<file path="src/rtl/pe_systolic.sv">
// Registered systolic-array PE: stationary weight, streamed activation,
// weight-stationary pass-through sum or output-stationary local accumulation.
module pe_systolic #(
    parameter int WIDTH    = 8,
    parameter int FRAC_BIT = 0,
    parameter bit SAT_EN   = 1'b1
) (
    input  logic             clk,
    input  logic             rst,
    input  logic             mode,
    input  logic             b_load,
    input  logic [WIDTH-1:0] b_in,
    output logic [WIDTH-1:0] b_out,
    input  logic             a_valid_in,
    input  logic [WIDTH-1:0] a_in,
    output logic             a_valid_out,
    output logic [WIDTH-1:0] a_out,
    input  logic [WIDTH-1:0] y_in,
    input  logic             drain,
    output logic [WIDTH-1:0] y_out,
    output logic             ovf
);

    localparam int WW = 2 * WIDTH + 1;

    localparam logic signed [WW-1:0] MAX_W =
        {{(WW - WIDTH + 1){1'b0}}, {(WIDTH - 1){1'b1}}};
    localparam logic signed [WW-1:0] MIN_W =
        {{(WW - WIDTH + 1){1'b1}}, {(WIDTH - 1){1'b0}}};
    localparam logic [WIDTH-1:0] MAX_N = {1'b0, {(WIDTH - 1){1'b1}}};
    localparam logic [WIDTH-1:0] MIN_N = {1'b1, {(WIDTH - 1){1'b0}}};

    logic [WIDTH-1:0] w_q, w_d;
    logic [WIDTH-1:0] acc_q, acc_d;
    logic [WIDTH-1:0] a_q, a_d;
    logic             av_q, av_d;
    logic [WIDTH-1:0] y_q, y_d;
    logic             ovf_q, ovf_d;

    logic signed [2*WIDTH-1:0] prod;
    logic signed [2*WIDTH-1:0] shifted;
    logic        [WIDTH-1:0]   base;
    logic signed [WW-1:0]      sum;
    logic                      oor;
    logic        [WIDTH-1:0]   red;

    // Product uses the weight held before this edge, even while reloading.
    assign prod    = $signed(a_in) * $signed(w_q);
    assign shifted = prod >>> FRAC_BIT;
    assign base    = mode ? acc_q : y_in;
    assign sum     = $signed({{(WW - WIDTH){base[WIDTH-1]}}, base})
                   + $signed({shifted[2*WIDTH-1], shifted});
    assign oor     = (sum > MAX_W) || (sum < MIN_W);

    always_comb begin
        red = sum[WIDTH-1:0];
        if (SAT_EN && oor) begin
            red = sum[WW-1] ? MIN_N : MAX_N;
        end
    end

    always_comb begin
        w_d   = w_q;
        acc_d = acc_q;
        a_d   = a_q;
        av_d  = a_valid_in;
        y_d   = y_q;
        ovf_d = ovf_q;
        if (b_load) begin
            w_d = b_in;
        end
        if (a_valid_in) begin
            a_d = a_in;
        end
        if (!mode) begin
            if (a_valid_in) begin
                y_d   = red;
                ovf_d = ovf_q | oor;
            end
        end else if (drain) begin
            y_d   = acc_q;
            acc_d = y_in;
        end else if (a_valid_in) begin
            acc_d = red;
            ovf_d = ovf_q | oor;
        end
    end

    always_ff @(posedge clk) begin
        if (rst) begin
            w_q   <= '0;
            acc_q <= '0;
            a_q   <= '0;
            av_q  <= 1'b0;
            y_q   <= '0;
            ovf_q <= 1'b0;
        end else begin
            w_q   <= w_d;
            acc_q <= acc_d;
            a_q   <= a_d;
            av_q  <= av_d;
            y_q   <= y_d;
            ovf_q <= ovf_d;
        end
    end

    assign b_out       = w_q;
    assign a_out       = a_q;
    assign a_valid_out = av_q;
    assign y_out       = y_q;
    assign ovf         = ovf_q;

endmodule
</file>
<file path="config.mk">
export PLATFORM = ihp-sg13g2
export DESIGN_NAME = pe_systolic
export DESIGN_NICKNAME = d
export VERILOG_FILES = /design/src/rtl/pe_systolic.sv
export SDC_FILE = /design/constraint.sdc
export NUM_CORES = 1
export LEC_CHECK = 0
export BUFFER_PORTS_ARGS = -buffer_cell sg13g2_buf_4
export CORE_ASPECT_RATIO = 0.6
export CORE_UTILIZATION = 26
export DETAILED_ROUTE_END_ITERATION = 10
export GPL_TIMING_DRIVEN = 1
export PLACE_DENSITY_LB_ADDON = 0.1
export SYNTH_ARGS = -nofsm -noshare
export SYNTH_HDL_FRONTEND = slang
export SYNTH_SLANG_ARGS = --single-unit
export TNS_END_PERCENT = 30
</file>
<file path="constraint.sdc">
create_clock -name clk -period 4.8 [get_ports clk]
set_input_delay 0.96 -clock clk [delete_from_list [all_inputs] [get_ports clk]]
set_output_delay 0.96 -clock clk [all_outputs]
set_load 0.1 [all_outputs]
</file>
======== Word-level counts from Yosys, hierarchy flattened ========
Cells that the tools add are included.
storage, ports and cells
  input bits .............................. 30
  bits in registers ....................... 34
cells by class
  magnitude comparators ................... 2
  bitwise operators ....................... 1
  eq/ne operators ......................... 2
  reductions and logical operators ........ 5
  mux-type cells .......................... 10
  add/subtract/negate cells ............... 1
  multiply operators ...................... 1
operators by type and width
  operator               count
  $mux W8                7
  $add A8 B16 Y17        1
  $gt A17 B8 Y1 const B  1
  $lt A17 B8 Y1 const B  1
  $mul A8 B8 Y16         1
  $reduce_and A2 Y1      2
  $reduce_bool A2 Y1     2
  $mux W1                3
  $ne A2 B1 Y1 const B   1
  $ne A2 B2 Y1 const B   1
  $logic_or A1 B1 Y1     1
  $or A1 B1 Y1           1

======== Logic depth before layout (Yosys ltp) ========
Gate-level depths: netlist of the first run.
  depth after elaboration ................. 8
  mapped depth ............................ 23

======== Worst setup path after synthesis of the first run ========
Ideal clock, no wire load.
  path type ............................... in2reg
  start ................................... input mode
  end ..................................... register acc_q[0]
  stages .................................. 22
  arrival ................................. 3549 ps
  buffers on the path ..................... 4
  data required time ...................... 4662 ps
  setup slack ............................. 1113 ps
  cells stage by stage .................... mux2_1 buf_4 mux2_1 buf_4 xnor2_1 a21oi_1 a22oi_1 xor2_1 a221oi_1 or2_1 buf_4 xor2_1 o21ai_1 a221oi_1 a21o_2 a21oi_2 or4_1 o21ai_1 buf_2 nand2b_2 a21o_1 a221oi_1
between the ends
  longest elaborated chain between the ends .. 7
  elaborated cells on any way between the ends .. 10
  those cells by class .................... add/sub: 1; order compare: 2; mux: 5; reduce/logical: 2
RTL lines
  what                                            line  RTL
  from (decl)                                     10    input logic mode,
  $mux W8                                         50    assign base = mode ? acc_q : y_in;
  $add A8 B16 Y17                                 52    + $signed({shifted[2*WIDTH-1], shifted});
  $gt A17 B8 Y1 or $lt A17 B8 Y1 (tied branches)  53    assign oor = (sum > MAX_W) || (sum < MIN_W);
  $logic_or A1 B1 Y1                              53
  $mux W8                                         57    if (SAT_EN && oor) begin
  $mux W8                                         83    end else if (a_valid_in) begin
  $mux W8                                         80    end else if (drain) begin
  to (signal assigned)                            92    acc_q <= '0;
  to (signal assigned)                            99    acc_q <= acc_d;
  to (decl)                                       34    logic [WIDTH-1:0] acc_q, acc_d;
Parallel ways exist; a longest one is shown, timed or not. The select of a mux whose other input is x is not followed.
A chain may end at the register's enable or synchronous reset.

======== Final worst setup path of the first run ========
Ends and elaborated chain as after synthesis.

==> flow_summary.toml, run 1 <==
[status]
status = "finished clean"

[drt]
vias_per_cell = 6.01
final_antenna_net_count = 0
dr.pass1.iters = 4
wirelength_mm = 27.8
routedWlPerCell_um = 27.0
drc = 0
vias = 6175
dr.first_iter.drc_count = 187

[clocking]
clk_latency_ns = 0.18
path_clk_slew_ns = 0.03
cts_hold_buffers = 0
cts_tree = "built"
cts_root_buf = "buf_8"
cts.sinks = 34
numCtsBuffers = 9
ctsResizeCount = 0
clock_path_buffers = 2
h-tree-depth = 3
cts_setup_buffers = 0

[flow_run]
drv_cap = 0

[grt]
grt.total_usage = 0.0639
overflow = 0
antenna_found_initial = 0
grt_first_pass_wirelength_mm = 42.9
grt_pass1_vias = 6907
grt_max_degree = 9

[power]
powerDensity_nw_per_um2 = 119
peakVddDrop_mv = 1.72
finalPower_mw = 1.42
leakage_nw = 1850

[critical_path]
r2r_slack_ns = 0.92
r2r-start = "b_out[1]"
crit_path_start_kind = "input port"
end_kind = "flop"
critical_path_required_ns = 4.84
worstReg2RegEnd = "acc_q[0]"
r2r.worst_path.cells = 21
worstSetupPathType = "input port to flop"
path_max_fanout = 8
arrival_ns = 4.43

[floorplanning]
start_util = 0.267
die_x_um = 300
coreArea_um2 = 41000
die_h_um = 194
well_tap_count = 0
dieArea_um2 = 58200
rows = 41
ios = 56

[finish]
fillers = 2910
layout.nets = 1054
final_cell_mix = "nand2_1, xnor2_1, o21ai_1"
areaGrowthSynthToFinish_pct = 8.79
final_common_cell = "nand2_1"
antennaDiodeCount = 0
final_layout_size_suffix_gt1_frac = 0.0846

[synthesis]
synth_seq_cells = 34
synth_cells = 916
netlist_area_um2 = 11000
synth_warnings = 1
syn_area_per_cell_um2 = 12.0
ys_seq_area_frac = 0.152
ys_types = 37

[timing]
hold_viol_final = 0
drv_fanout = 0
grt_setup_unrepaired = "no"
tns_ns = 0
fin_worst_skew_ns = 0.00286
slew_headroom = 0.846
max_freq_mhz = 228
worstMarginPinSlew_ns = 0.387
min_period_over_period = 0.915
fin_crit_ns = 4.39
setup_viol = 0
slew_violations = 0

[worst_hold_path]
holdPathEnd = "b_out[0]"
whs_path_depth = 2
hp-start = "b_out[0]"
hold_class = "flop to flop"

[placed_design]
globalplace.congestion = 0.529
hpwlAfterDp_mm = 24.0
io_buffer_count = 55
## how the worst max path moves through the flow
stage / end / depth (start not counted) / start / slack, ns
final: acc_q[0] / 21 / mode / 0.41
after floorplan: acc_q[0] / 22 / mode / 1.11
after global routing: acc_q[1] / 21 / mode / 0.1
after global placement: acc_q[0] / 20 / mode / 0.24
after detailed placement: acc_q[0] / 21 / mode / 0.20
after CTS: acc_q[0] / 21 / mode / 0.38
## layout make-up
type                    count  area, um2  area share
multi-input cells         782       8220       0.689
flip-flops and latches     34       1670       0.140
inverters                  23        125      0.0105
clock inverters             6       32.7     0.00274
tie cells                  34        247      0.0207
clock buffers               9        212      0.0178
repair buffers            140       1420       0.119
## registers in the layout, summed over array words and instances (netlist names)
name         count
a_out            8
a_valid_out      1
acc_q            8
b_out            8
ovf              1
y_out            8
## power by group
part / total [mW] / internal, mW / switching, mW
clock: 0.237 / 0.141 / 0.0937
combinational: 0.754 / 0.283 / 0.471
sequential: 0.428 / 0.416 / 0.0123
total: 1.42 / 0.840 / 0.577
## synthesized netlist by cell type (all sizes together)
cell,instances,area share
and4,6,0.0080
and3,14,0.016
and2,37,0.031
a22oi,25,0.025
nand4,15,0.015
or2,17,0.014
nand2,131,0.089
tiehi,1,0.00066
nor4,1,0.00099
nand3,32,0.027
inv,23,0.011
o21ai,84,0.070
nor2,59,0.040
or4,5,0.0066
nor3,15,0.012
mux2,18,0.030
a21o,35,0.041
xor2,38,0.050
dfrbpq,34,0.15
nor2b,12,0.011
nand3b,6,0.0070
a221oi,25,0.033
buf,76,0.086
xnor2,92,0.12
or3,12,0.014
nand2b,29,0.025
a21oi,74,0.064
## metrics by stage
step / hold slack (ns) / area, um2 / utilization / cells / setup slack (ns)
global placement: 0.289 / 11700 / 0.285 / 1013 / 0.239
CTS: 0.304 / 11900 / 0.291 / 1028 / 0.376
finish: 0.303 / 11900 / 0.291 / 1028 / 0.407
floorplan: 0.286 / 11200 / - / 949 / 1.11
global route: 0.313 / 11900 / 0.291 / 1028 / 0.0960
detailed placement: 0.289 / 11700 / 0.285 / 1013 / 0.199
## metal layers
metal	global-route usage	vias to the layer above	wire, um
Metal5	0	-	0
Metal4	0	0	34
Metal3	0.145	13	17100
Metal2	0.104	2805	10700
Metal1	-	3357	-
## critical path, stage by stage
cell and delay, ns:
buf_4 0.09, buf_1 0.17, mux2_1 0.25, xnor2_1 0.14
nand4_1 0.24, a21oi_1 0.12, a21oi_1 0.05, o21ai_1 0.29
nand4_1 0.23, a22oi_1 0.19, nor2_1 0.08, a221oi_1 0.31
nand2_1 0.19, mux2_1 0.17, a221oi_1 0.07, or4_1 0.18
o21ai_1 0.11, buf_1 0.19, nand2b_2 0.13, a21o_1 0.14
a221oi_1 0.12
## logic make-up after synthesis
logic type / Yosys count / share of synthesized area
compound gates: 243 / 0.232
xor+xnor: 130 / 0.172
buf+inv: 99 / 0.0972
flops: 34 / 0.152
mux: 18 / 0.0298
other cells: 1 / 0.000663
simple gates: 391 / 0.316
Power figures use the tool's default switching activity.
==> inputs of run 2 (changes only) <==
--- a/config.mk
+++ b/config.mk
@@ -5,12 +5,14 @@
 export SDC_FILE = /design/constraint.sdc
 export NUM_CORES = 1
 export LEC_CHECK = 0
+export ABC_AREA = 1
 export BUFFER_PORTS_ARGS = -buffer_cell sg13g2_buf_4
 export CORE_ASPECT_RATIO = 0.6
 export CORE_UTILIZATION = 26
 export DETAILED_ROUTE_END_ITERATION = 10
 export GPL_TIMING_DRIVEN = 1
 export PLACE_DENSITY_LB_ADDON = 0.1
+export SETUP_SLACK_MARGIN = 0.02
 export SYNTH_ARGS = -nofsm -noshare
 export SYNTH_HDL_FRONTEND = slang
 export SYNTH_SLANG_ARGS = --single-unit
==> run 2 against run 1 <==
Net effect:
- clock skew about the same
- via count down 22%
- core utilization up 1.3 points
- cell count down 12%
- register-to-register slack better by 0.25 ns
- sequential power up 4%
- non-clock buffer count down 57
- clock power up 60%
- fmax up 6.1%
==> flow_summary.toml, run 2 <==
[timing]
hold_viol_final = 0
slew_headroom = 0.862
min_period_over_period = 0.863
slew_violations = 0
fin_worst_skew_ns = 0.00334
holdWs_ns = 0.306
fin_crit_ns = 4.14
drv_fanout = 0
grt_setup_unrepaired = "no"
max_freq_mhz = 241
setup_viol = 0
tns_ns = 0
worstMarginPinSlew_ns = 0.346

[synthesis]
netlist_area_um2 = 9000
ys_top_cells_by_count = "nand2_1, inv_1, xnor2_1, a21oi_1, nor2_1"
ys_types = 29
synthTopCellsByArea = "dfrbpq_1, xnor2_1, nand2_1, xor2_1, a21oi_1"
synth_top_cell_by_area = "dfrbpq_1"
syn_area_per_cell_um2 = 11.2
post-synth-top-count-cell = "nand2_1"
ys.flop_type = "dfrbpq_1"
ys_seq_area_frac = 0.185
synth_warnings = 1
synth_seq_cells = 34
synth_cells = 800
synth_top_area_frac = 0.185

[placed_design]
hpwlAfterDp_mm = 18.0
globalplace.congestion = 0.509
io_buffer_count = 55

[drt]
vias_per_cell = 5.37
wirelength_mm = 20.4
vias = 4840
routedWlPerCell_um = 22.6
dr.first_iter.drc_count = 109
drc = 0
final_antenna_net_count = 0
dr.pass1.iters = 4

[clocking]
path_clk_slew_ns = 0.03
cts_hold_buffers = 0
numCtsBuffers = 9
cts.sinks = 34
cts_tree = "built"
h-tree-depth = 3
cts_setup_buffers = 0
clk_latency_ns = 0.21
ctsResizeCount = 0
cts_root_buf = "buf_8"
clock_path_buffers = 2

[finish]
areaGrowthSynthToFinish_pct = 13.0
final_cell_mix = "nand2_1, inv_1, xnor2_1"
layout.nets = 928
final_common_cell = "nand2_1"
final_layout_size_suffix_gt1_frac = 0.116
antennaDiodeCount = 0

[grt]
grt_first_pass_wirelength_mm = 31.9
metal3_usage = 0.131
overflow = 0
grtUsagemetal4 = 0
grt.total_usage = 0.0569
grt_pass1_vias = 5362
top_usage_layer = "Metal3"
antenna_found_initial = 0
use_metal2 = 0.0899
grt_max_degree = 9

[critical_path]
crit_top_cell = "nand2_1"
r2r_slack_ns = 1.17
arrival_ns = 4.23
r2r-start = "b_out[0]"
r2r.worst_path.cells = 32
critical_path_required_ns = 4.89
worstSetupPathType = "input port to flop"
worstReg2RegEnd = "acc_q[1]"
critPathMaxStageDelay_ns = 0.22
critical_path.slowest_cell = "xnor2_1"
path_max_fanout = 8
end_kind = "flop"
crit_path_start_kind = "input port"

[power]
finalPower_mw = 1.91
powerDensity_nw_per_um2 = 188
leakage_nw = 1490
peakVddDrop_mv = 7.04

[floorplanning]
start_util = 0.269
die_x_um = 275
rows = 37
dieArea_um2 = 49300
well_tap_count = 0
ios = 56
coreArea_um2 = 33500
die_h_um = 179

[worst_hold_path]
whs_path_depth = 2
holdPathEnd = "acc_q[2]"
hold_class = "flop to flop"
hp-start = "acc_q[2]"

[flow_run]
drv_cap = 0

[status]
status = "finished clean"
-- run 2: changes by cell type after synthesis, moves of 18 or more --
cell      before  now
a21o_1        34   11
a221oi_1      25    0
a22oi_1       25    7
and2_1        37   13
buf_1         32    6
inv_1         23   88
mux2_1        18    0
nand2_1      123  156
nand2_2        8   26
nor2b_1       10   28
o21ai_1       84   49
-- run 2: area by class of cell --
class / count / area, um2
clock buffers: 9 / 386
clock inverters: 6 / 32.7
fillers: 2344 / 23300
inverters: 95 / 541
multi-input cells: 641 / 6290
flip-flops and latches: 34 / 1670
tie cells: 34 / 247
repair buffers: 83 / 1010
-- run 2: kinds of logic (layout without fill, tap and decap cells) --
group | Yosys count | count (layout) | share of synthesized area
AO/OA/AOI/OAI | 146 | 146 | 0.154
XOR/XNOR | 137 | 137 | 0.221
buffers and inverters | 124 | 193 | 0.115
flip-flops | 34 | 34 | 0.185
other | 1 | 34 | 0.000807
AND/OR/NAND/NOR | 358 | 358 | 0.323
-- run 2: how the worst max path moves through the flow --
stage               slack [ns]    start  cells past startpoint  endpoint
CTS                       0.65  a_in[5]                     30  acc_q[1]
finish                    0.66  a_in[5]                     30  acc_q[1]
global route              0.21     mode                     29  acc_q[1]
detailed placement        0.42  a_in[5]                     30  acc_q[1]
floorplan                 1.26  a_in[6]                     26       ovf
global placement          0.41     mode                     28  acc_q[1]
-- run 2: critical path, delay by kind of cell --
| kind | cells | cell delay (ns) |
|---|---|---|
| xor gates and xnor gates | 7 | 1.09 |
| and+or+nand+nor | 17 | 1.33 |
| AOI/OAI and AO/OA | 3 | 0.36 |
| buffers and inverters | 3 | 0.48 |
-- run 2: routing by layer --
layer,share of wire,routed length (um),vias to the layer above
Metal2,0.37,7450,2149
Metal4,0.0016,32,0
Metal3,0.63,12900,9
Metal1,-,-,2682
Metal5,0,0,-
-- run 2: per-stage QoR --
step / util / area, um2 / instances / worst slack [ns]
floorplan: - / 9240 / 833 / 1.26
global placement: 0.291 / 9750 / 887 / 0.411
detailed placement: 0.291 / 9750 / 887 / 0.424
CTS: 0.303 / 10200 / 902 / 0.654
global route: 0.303 / 10200 / 902 / 0.215
finish: 0.303 / 10200 / 902 / 0.658
-- run 2: power breakdown --
group | switching [mW] | total (mW) | internal (mW)
Sequential | 0.0149 | 0.443 | 0.428
Clock | 0.120 | 0.380 | 0.259
Combinational | 0.655 | 1.09 | 0.433
